File: src/rtl/fill_arbiter_rr.sv
// fill_arbiter_rr: N-way round-robin / fixed-priority arbiter merging fill requests into the Fill FIFO write port.
`ifndef AXI_ADDR_WIDTH
`define AXI_ADDR_WIDTH 32
`endif
`ifndef AXI_DATA_WIDTH
`define AXI_DATA_WIDTH 64
`endif
module fill_arbiter_rr #(
  parameter int ADDR_WIDTH = `AXI_ADDR_WIDTH,
  parameter int DATA_WIDTH = `AXI_DATA_WIDTH,
  parameter int NUM_REQ = 4,
  parameter int MODE = 0,
  localparam int PW = ADDR_WIDTH + DATA_WIDTH,
  localparam int IW = (NUM_REQ > 1) ? $clog2(NUM_REQ) : 1
) (
  input  logic                  clk,
  input  logic                  rst_n,
  input  logic [NUM_REQ-1:0]    req_valid_i,
  output logic [NUM_REQ-1:0]    req_ready_o,
  input  logic [NUM_REQ*PW-1:0] req_data_i,
  input  logic                  fifo_afull_i,
  output logic                  fifo_wren_o,
  output logic [PW-1:0]         fifo_data_o,
  output logic [IW-1:0]         grant_id_o,
  output logic [31:0]           stall_cnt_o
);
  logic [IW-1:0] r_ptr, r_gid, w_win, w_idx;
  logic          r_vld, w_found, w_accept, w_wren;
  logic [PW-1:0] r_data;
  logic [31:0]   r_stall;
  // Scan starts just after the last winner in round-robin mode, at index 0 in fixed mode.
  always_comb begin
    w_win = '0;
    w_idx = '0;
    w_found = 1'b0;
    for (int k = 0; k < NUM_REQ; k++) begin
      w_idx = (MODE == 1) ? IW'(k) : IW'((int'(r_ptr) + k + 1) % NUM_REQ);
      if (!w_found && req_valid_i[w_idx]) begin
        w_win = w_idx;
        w_found = 1'b1;
      end
    end
  end
  assign w_accept = (|req_valid_i) & ~fifo_afull_i;
  assign w_wren = r_vld & ~fifo_afull_i;
  assign req_ready_o = w_accept ? ({{(NUM_REQ-1){1'b0}}, 1'b1} << w_win) : '0;
  assign fifo_wren_o = w_wren;
  assign fifo_data_o = r_data;
  assign grant_id_o = r_gid;
  assign stall_cnt_o = r_stall;
  // A write and a fresh accept may share a cycle: the load simply overwrites the drained entry.
  always_ff @(posedge clk or negedge rst_n) begin
    if (!rst_n) begin
      r_vld <= 1'b0;
      r_data <= '0;
      r_gid <= '0;
      r_ptr <= IW'(NUM_REQ - 1);
    end else if (w_accept) begin
      r_vld <= 1'b1;
      r_data <= req_data_i[w_win*PW +: PW];
      r_gid <= w_win;
      r_ptr <= w_win;
    end else if (w_wren) begin
      r_vld <= 1'b0;
      r_data <= '0;
    end
  end
  always_ff @(posedge clk or negedge rst_n) begin
    if (!rst_n) r_stall <= '0;
    else if (r_vld && fifo_afull_i && !(&r_stall)) r_stall <= r_stall + 32'd1;
  end
endmodule

File: config.mk
export PLATFORM = ihp-sg13g2
export DESIGN_NAME = fill_arbiter_rr
export DESIGN_NICKNAME = d
export VERILOG_FILES = /design/src/rtl/fill_arbiter_rr.sv
export SDC_FILE = /design/constraint.sdc
export NUM_CORES = 1
export LEC_CHECK = 0
export BUFFER_PORTS_ARGS = -buffer_cell sg13g2_buf_4
export CORE_MARGIN = 30
export CORE_UTILIZATION = 45
export CTS_CLUSTER_SIZE = 5
export DETAILED_ROUTE_END_ITERATION = 6
export PLACE_DENSITY = 0.78
export SYNTH_ARGS = -nofsm -noshare
export SYNTH_HDL_FRONTEND = slang
export SYNTH_SLANG_ARGS = --single-unit
File: constraint.sdc
create_clock -name clk -period 1.6 [get_ports clk]
set_input_delay 0.24 -clock clk [delete_from_list [all_inputs] [get_ports clk]]
set_output_delay 0.24 -clock clk [all_outputs]
set_load 0.03 [all_outputs]
==> results.py, run 1 <==
metrics = {
    "detailed_routing": {
        "wl_per_cell_um": 38.5,
        "ant_nets": 0,
        "vias_per_cell": 5.79,
        "drt-total-wl_um": 57400,
        "drt-pass1-iter-count": 4,
        "drc": 0,
        "vias": 8622,
        "drtIter0Drc": 620,
    },
    "sta": {
        "period_share_pct": 99.0,
        "hold_violations": 0,
        "finClkSkew_ns": 0.0124,
        "slew_violations": 0,
        "worst_slew_pin_slew_ns": 0.380,
        "period_needed_ns": 1.58,
        "fmax_mhz": 631,
        "drv_fanout": 1,
        "setup_viol": 0,
        "rsz0062_at_grt": "yes",
        "setup_ws_ns": 0.0159,
        "slew_headroom_pct": 84.8,
        "fin_hold_ws_ns": 0.112,
    },
    "die": {
        "die_area_um2": 57800,
        "io_pins": 526,
        "fp.dieH_um": 240,
        "die_x_um": 240,
        "start_util_pct": 45.8,
        "placementRows": 47,
        "tap_cells": 0,
        "core_area_um2": 32000,
    },
    "logic_synthesis": {
        "syn_area_um2": 14600,
        "synth_warnings": 1,
        "yosysTopAreaCellShare_pct": 44.5,
        "syn_nets": 1225,
        "yosys.area.top_type": "dfrbpq_1",
        "synthFlopType": "dfrbpq_1",
        "synth.area.top_cells": "dfrbpq_1, mux2_1, nand2_1, a22oi_1, buf_2",
        "synth_seq_cells": 133,
        "synthTopCellsByCount": "nand2_1, mux2_1, dfrbpq_1",
        "synthDistinctLibCells": 31,
        "ys_seq_area_share_pct": 44.5,
        "synth.avg_cell_area_um2": 17.6,
        "syn-instance-count": 834,
        "synth_most_common_cell": "nand2_1",
    },
    "critical_path": {
        "path_class": "reg -> out",
        "crit_required_ns": 1.36,
        "arrival_ns": 1.34,
        "end_kind": "output pin",
        "crit_start": "r_ptr[0]",
        "reg2reg_to": "fifo_data_o[80]",
        "r2r_setup_slack_ns": 0.05,
        "cp-start-kind": "register",
        "rr_worst_depth": 10,
        "cp_max_fo": 3,
        "reg2reg_from": "r_ptr[0]",
    },
    "placed_design": {
        "dpl.hpwl_um": 50200,
        "dp_cells": 1430,
        "io_buffers": 525,
        "place.gp.congestion": 0.671,
        "post-place-ws_ns": -0.0688,
    },
    "worst_hold_path": {
        "hold_path.class": "in -> async",
    },
    "clocking": {
        "cts_inserted_buffers": 49,
        "htree_levels": 5,
        "clock_latency_ns": 0.37,
        "cts_hold_buffers": 0,
        "cts_tree": "done",
        "cts_buffer_depth": 3,
        "cts.sinks": 133,
        "root_buffer": "buf_8",
        "path_clk_slew_ns": 0.03,
    },
    "power": {
        "power_switching_mw": 3.72,
        "seqPwrFrac_pct": 40.2,
        "power.total_mw": 14.5,
        "power_leakage_nw": 716,
        "swShare_pct": 25.7,
        "p_clk_share_pct": 29.0,
        "internal_power_mw": 10.7,
        "irDropWorstVdd_uv": 6840,
        "p_per_area_nw_per_um2": 587,
        "power_frac_comb_pct": 30.8,
    },
    "flow_run": {
        "drv_cap": 0,
    },
    "final_layout": {
        "seq_area_um2": 6520,
        "fillCellCount": 1348,
        "antenna_cells": 0,
        "multi_input_area_um2": 7530,
        "utilization_pct": 77.1,
        "area_growth_pct": 68.5,
        "layout.nets": 1878,
        "layout-drive-gt1-share_pct": 42.7,
        "instances_no_fill": 1490,
    },
    "grt": {
        "grtUsageTotal_pct": 12.8,
        "grt_max_degree": 17,
        "grt_pass1_vias": 9412,
        "grt_pass1_wl_um": 79300,
        "antenna_found_initial": 0,
        "overflow": 0,
    },
    "status": {
        "status": "complete, but fails checks",
        "violations": "fanout limit",
    },
}
==> cells by family (layout without fill, tap and decap cells) <==
group,Yosys count,after routing,synth area share (%)
AND/OR/NAND/NOR,293,293,16.4
multiplexers,194,194,24.1
AO/OA/AOI/OAI,124,124,8.98
flip-flops,133,133,44.5
XOR/XNOR,18,18,1.79
buffers and inverters,72,728,4.28
==> power by group through the flow <==
stage / combinational [mW] / sequential (mW) / clock, mW
6_report: 4.46 / 5.81 / 4.20
2_1_floorplan: 1.57 / 6.39 / 0
5_1_grt: 4.71 / 5.87 / 4.38
4_1_cts: 4.45 / 5.81 / 4.22
3_5_place_dp: 4.41 / 5.83 / 0
3_3_place_gp: 4.35 / 5.82 / 0
==> sequential cells by signal, summed over array words and instances, names as in the netlist <==
register	cells
fifo_data_o	96
grant_id_o	2
r_ptr	2
stall_cnt_o	32
r_vld	1
==> layer usage <==
layer	vias to the layer above	wire (um)	GRT usage [%]
Metal1	4397	-	-
Metal2	4053	29300	30.1
Metal3	172	26800	21.6
Metal4	0	1300	0.188
Metal5	-	0	0
==> critical path, cell delays in order (launching register included) <==
cell and delay (ns):
dfrbpq_2 0.19, and2_1 0.07, a221oi_1 0.19, buf_2 0.14
nand2_1 0.11, nor4_2 0.12, buf_4 0.16
==> cell type report <==
type | count | share of cell area, %
Clock inverter | 5 | 0.110
Timing Repair Buffer | 667 | 36.6
Inverter | 7 | 0.155
Clock buffer | 49 | 6.10
Sequential cell | 133 | 26.4
Multi-Input combinational cell | 629 | 30.6
==> worst max-delay path by stage <==
stage                       to  slack (ns)  cells past startpoint
5_1_grt         req_ready_o[2]       -0.07                      6
6_report        req_ready_o[2]        0.02                      6
2_1_floorplan   req_ready_o[2]        0.03                      7
4_1_cts         req_ready_o[0]       0.004                      7
3_3_place_gp   fifo_data_o[54]        0.09                      9
3_5_place_dp   fifo_data_o[23]       -0.07                     10
==> cell usage in the layout (no fill, tap or decap), types with 7 or more instances in the layout <==
cell type  count
a21oi_1       15
a22oi_1       97
buf_1         93
buf_16        16
buf_2         25
buf_4        531
buf_8         51
dfrbpq_1     131
inv_1         12
mux2_1       194
nand2_1      207
nand3_1        8
nand4_1       11
nor2_1        15
xnor2_1       11
xor2_1         7
==> metrics by stage <==
| stage | instance area (um^2) | TNS (ns) |
|---|---|---|
| after floorplan | 14600 | 0 |
| after global placement | 23000 | 0 |
| after detailed placement | 23000 | -0.587 |
| after CTS | 24600 | 0 |
| after global routing | 24700 | -0.164 |
| final | 24700 | 0 |
==> what timing repair did <==
action | in CTS | in global routing
pin swaps | 2 | 2
resized for setup | 6 | 5
gates cloned | 0 | 0
endpoints found under the setup margin | 4 | 13
endpoints found under the hold margin | 0 | 0
setup buffers | 4 | 2
Note: power is estimated with default switching activity, not from simulation.
==> run 2: changes to the inputs <==
Settings changed: CORE_ASPECT_RATIO set to 1.2, GPL_ROUTABILITY_DRIVEN set to 0, REMOVE_ABC_BUFFERS set to 1.
==> results.py, run 2 (synthesis results as in run 1) <==
metrics = {
    "status": {
        "status": "complete, but fails checks",
        "violations": "fanout limit, setup timing",
    },
    "detailed_routing": {
        "drt-pass1-iter-count": 5,
        "drtIter0Drc": 607,
        "route.metal3.wl_um": 27800,
        "drt-total-wl_um": 59600,
        "top_layer": "Metal4",
        "vias_per_cell": 5.92,
        "drc": 0,
        "wl_metal2_um": 30600,
        "wl_per_cell_um": 39.9,
        "route.metal4.wl_um": 1170,
        "vias": 8839,
        "ant_nets": 0,
    },
    "grt": {
        "grt_max_degree": 17,
        "overflow": 0,
        "grt_pass1_wl_um": 82500,
        "antenna_found_initial": 0,
        "grt_pass1_vias": 9647,
        "grtUsageTotal_pct": 13.3,
    },
    "placed_design": {
        "dpl.hpwl_um": 51200,
        "post-place-ws_ns": -0.0149,
        "io_buffers": 525,
    },
    "sta": {
        "drv_fanout": 1,
        "finClkSkew_ns": 0.00644,
        "rsz0062_at_grt": "yes",
        "hold_violations": 0,
        "slew_violations": 0,
        "setup_viol": 3,
        "period_needed_ns": 1.65,
        "setup_ws_ns": -0.0461,
        "slew_headroom_pct": 86.0,
        "fmax_mhz": 608,
        "period_share_pct": 103,
        "worst_slew_pin_slew_ns": 0.350,
    },
    "final_layout": {
        "largest_reg_flops": 96,
        "antenna_cells": 0,
        "layout-drive-gt1-share_pct": 43.0,
        "final_cell_mix": "buf_4, nand2_1, mux2_1",
        "layout.nets": 1882,
        "area_growth_pct": 68.9,
        "utilization_pct": 76.6,
        "final_common_cell": "buf_4",
        "fillCellCount": 1336,
    },
    "power": {
        "power_leakage_nw": 743,
        "power_frac_comb_pct": 31.3,
        "p_per_area_nw_per_um2": 591,
        "seqPwrFrac_pct": 39.9,
        "irDropWorstVdd_uv": 11000,
        "power_switching_mw": 3.81,
        "p_clk_share_pct": 28.8,
        "swShare_pct": 26.1,
        "internal_power_mw": 10.8,
    },
    "critical_path": {
        "path_class": "reg -> out",
        "cp_slowest_cell": "dfrbpq_2",
        "reg2reg_from": "r_ptr[0]",
        "cp-start-kind": "register",
        "cp_top_family": "buffers and inverters",
        "end_kind": "output pin",
        "rr_worst_depth": 11,
        "crit_required_ns": 1.36,
        "cp_max_fo": 4,
        "reg2reg_to": "fifo_data_o[56]",
        "r2r_setup_slack_ns": 0.05,
        "worst-path-buf-inv": 3,
        "arrival_ns": 1.41,
        "crit_chain": "and2_1, a221oi_1, buf_2, buf_8, nand2_2, nor4_2, buf_4",
        "slowest_delay_ns": 0.19,
    },
    "worst_hold_path": {
        "hold_end": "fifo_data_o[55]",
        "holdCritStartpoint": "req_data_i[55]",
        "hold_path.class": "in -> reg",
        "holdPathStages": 4,
    },
    "die": {
        "core_area_um2": 32300,
        "placementRows": 52,
        "fp.dieH_um": 258,
        "die_x_um": 225,
        "tap_cells": 0,
        "io_pins": 526,
        "die_area_um2": 57900,
        "start_util_pct": 45.4,
    },
    "clocking": {
        "cts_tree": "done",
        "path_clk_slew_ns": 0.03,
        "cts.sinks": 133,
        "root_buffer": "buf_8",
        "cts_buffer_depth": 3,
        "cts_inserted_buffers": 49,
        "clock_latency_ns": 0.36,
        "htree_levels": 5,
        "cts_hold_buffers": 0,
    },
    "flow_run": {
        "drv_cap": 0,
    },
}
run 2: cell types whose count changed in the layout (fill, tap and decap cells not counted), moves of 2 or more:
cell / delta
buf_4: +6
nor2_1: -2
a21oi_1: +2
a21oi_2: -2
nor2_2: +2
buf_8: -3
run 2: timing repair:
| action | 4_1_cts | 5_1_grt |
|---|---|---|
| pin swaps | 2 | 3 |
| setup endpoints to repair | 4 | 61 |
| setup buffers | 7 | 3 |
| resized for setup | 8 | 16 |
run 2: worst max path at each step:
stage | startpoint | end | slack [ns] | cells past startpoint
floorplan | req_valid_i[0] | req_ready_o[2] | -9.53 | 4
global placement | req_valid_i[0] | fifo_data_o[88] | 0.02 | 9
detailed placement | req_valid_i[0] | fifo_data_o[88] | -0.01 | 9
CTS | r_ptr[0] | req_ready_o[0] | -0.05 | 8
global route | r_ptr[0] | req_ready_o[2] | -0.12 | 7
finish | r_ptr[0] | req_ready_o[2] | -0.05 | 7
run 2: metrics by stage:
| stage | hold WS (ns) | setup TNS, ns | power [mW] | instances | area (um^2) |
|---|---|---|---|---|---|
| floorplan | 0.322 | -913.65 | 9.04 | 769 | 14000 |
| global placement | 0.282 | 0 | 10.3 | 1430 | 23000 |
| finish | 0.152 | -0.0599 | 14.6 | 1494 | 24700 |
| CTS | 0.132 | -0.191 | 14.6 | 1491 | 24600 |
| detailed placement | 0.285 | -0.0273 | 10.3 | 1430 | 23000 |
| global route | 0.132 | -0.355 | 15.1 | 1494 | 24700 |
run 2: cell type report:
type                       instances  area (um^2)  share of cell area, %
clock inverter                     5         27.2                  0.110
timing repair buffer             671         9100                   36.8
inverter                           7         38.1                  0.154
clock buffer                      49         1500                   6.08
multi-input combinational        629         7530                   30.5
sequential                       133         6520                   26.4
run 2: tightest hold or removal path: stages:
cell	delay, ns
buf_4	0.06
mux2_1	0.10
nand2_1	0.04
nand2_1	0.04
run 2: routing by layer:
layer / vias up / track usage, %
Metal5: - / 0
Metal4: 0 / 0.174
Metal3: 192 / 22.3
Metal2: 4253 / 31.9
Metal1: 4394 / -
run 2: power groups by stage:
stage	logic, mW	registers, mW	clock network, mW
floorplan	2.83	6.21	0
global placement	4.42	5.83	0
detailed placement	4.48	5.83	0
CTS	4.53	5.82	4.22
global route	4.83	5.88	4.39
finish	4.57	5.82	4.20
==> run 3: changes to the inputs <==
Settings changed: CORE_ASPECT_RATIO 1.2 to 1.5.
==> results.py, run 3 (synthesis results as in run 1) <==
metrics = {
    "detailed_routing": {
        "drtIter0Drc": 567,
        "vias": 8856,
        "wl_per_cell_um": 39.5,
        "drt-total-wl_um": 59000,
        "ant_nets": 0,
        "drt-pass1-iter-count": 5,
        "vias_per_cell": 5.93,
        "drc": 0,
    },
    "placed_design": {
        "post-place-ws_ns": -0.201,
        "io_buffers": 525,
        "dpl.hpwl_um": 50700,
    },
    "critical_path": {
        "cp_slowest_cell": "dfrbpq_2",
        "end_kind": "output pin",
        "path_class": "reg -> out",
        "cp_max_fo": 3,
        "crit_required_ns": 1.36,
        "slowest_delay_ns": 0.19,
        "crit_chain": "and2_1, a221oi_1, buf_2, buf_8, nand2b_2, nor4_2, buf_4",
        "cp-start-kind": "register",
        "arrival_ns": 1.34,
    },
    "sta": {
        "setup_viol": 0,
        "slew_headroom_pct": 86.4,
        "hold_violations": 0,
        "period_share_pct": 98.8,
        "fin_hold_ws_ns": 0.0864,
        "finClkSkew_ns": 0.0101,
        "period_needed_ns": 1.58,
        "drv_fanout": 1,
        "fin_tns_setup_ns": 0,
        "rsz0062_at_grt": "yes",
        "fmax_mhz": 633,
        "slew_violations": 0,
        "setup_ws_ns": 0.0191,
        "worst_slew_pin_slew_ns": 0.341,
    },
    "clocking": {
        "clock_latency_ns": 0.37,
        "root_buffer": "buf_8",
        "cts.sinks": 133,
        "cts_inserted_buffers": 49,
        "cts_hold_buffers": 0,
        "htree_levels": 5,
        "cts_buffer_depth": 3,
        "cts_tree": "done",
        "path_clk_slew_ns": 0.03,
    },
    "final_layout": {
        "fillCellCount": 1343,
        "area_growth_pct": 69.5,
        "layout-drive-gt1-share_pct": 42.8,
        "final_cell_mix": "buf_4, nand2_1, mux2_1",
        "antenna_cells": 0,
        "layout.nets": 1882,
        "seq_area_um2": 6520,
        "final_common_cell": "buf_4",
        "multi_input_area_um2": 7540,
        "largest_reg_flops": 96,
        "utilization_pct": 77.0,
    },
    "power": {
        "p_per_area_nw_per_um2": 588,
        "power_leakage_nw": 728,
        "irDropWorstVdd_uv": 12800,
        "power.total_mw": 14.6,
    },
    "grt": {
        "grt_pass1_vias": 9526,
        "grt_pass1_wl_um": 81600,
        "grtUsageTotal_pct": 13.2,
        "overflow": 0,
        "antenna_found_initial": 0,
        "grt_max_degree": 17,
    },
    "die": {
        "start_util_pct": 45.5,
        "fp.dieH_um": 281,
        "io_pins": 526,
        "placementRows": 58,
        "die_x_um": 207,
        "die_area_um2": 58200,
        "core_area_um2": 32200,
        "tap_cells": 0,
    },
    "worst_hold_path": {
        "hold_path.class": "in -> async",
    },
    "status": {
        "status": "complete, but fails checks",
        "violations": "fanout limit",
    },
    "flow_run": {
        "drv_cap": 0,
    },
}
-- run 3: cell count changes in the layout (fill, tap and decap cells not counted), moves of 2 or more --
| cell | previous run | this run |
|---|---|---|
| a21oi_2 | 0 | 2 |
| buf_8 | 48 | 57 |
| buf_2 | 26 | 16 |
| a21oi_1 | 17 | 15 |
| buf_1 | 92 | 95 |
-- run 3: area by class of cell --
type	count	area share [%]
Timing Repair Buffer	671	37.0
Multi-Input combinational cell	629	30.4
Sequential cell	133	26.3
Clock buffer	49	6.06
Inverter	7	0.154
Clock inverter	5	0.110
-- run 3: per-stage QoR --
stage | instance area (um^2) | std cells
after CTS | 24600 | 1489
after global routing | 24800 | 1494
final | 24800 | 1494
after detailed placement | 23000 | 1429
after global placement | 23000 | 1427
after floorplan | 14000 | 769
-- run 3: layer usage --
layer	vias up	GRT usage (%)	wire (um)
Metal5	-	0	10
Metal4	2	0.480	2210
Metal3	245	20.8	25900
Metal2	4210	32.5	30800
Metal1	4399	-	-
-- run 3: path summary, 6_finish.rpt --
path                       cells after the start  slack (ns)            start               to
max                                            7        0.02         r_ptr[0]   req_ready_o[0]
min                                            1        0.09            rst_n  fifo_data_o[95]
max reg2reg                                    6        0.11  stall_cnt_o[19]   stall_cnt_o[4]
min reg2reg                                    2        0.29    grant_id_o[0]    grant_id_o[0]
max in group asynchronous                      3        0.96            rst_n  fifo_data_o[82]
min in group clk                               3        0.13     fifo_afull_i   stall_cnt_o[0]
-- run 3: power breakdown --
| group | internal (mW) | switching (mW) | total [mW] |
|---|---|---|---|
| logic | 2.38 | 2.19 | 4.57 |
| registers | 5.47 | 0.344 | 5.81 |
| clock network | 2.97 | 1.25 | 4.22 |
-- run 3: repair_timing --
| item | in CTS | in global routing |
|---|---|---|
| gates resized for setup | 10 | 25 |
| setup endpoints to repair | 13 | 62 |
| setup buffers | 6 | 6 |
| pin swaps | 2 | 4 |
-- run 3: worst max-delay path, delay by kind of cell (launching register included) --
kind            cells  cell delay (ns)
compound gates      1             0.10
buf+inv             3             0.36
flops               1             0.19
simple gates        3             0.33
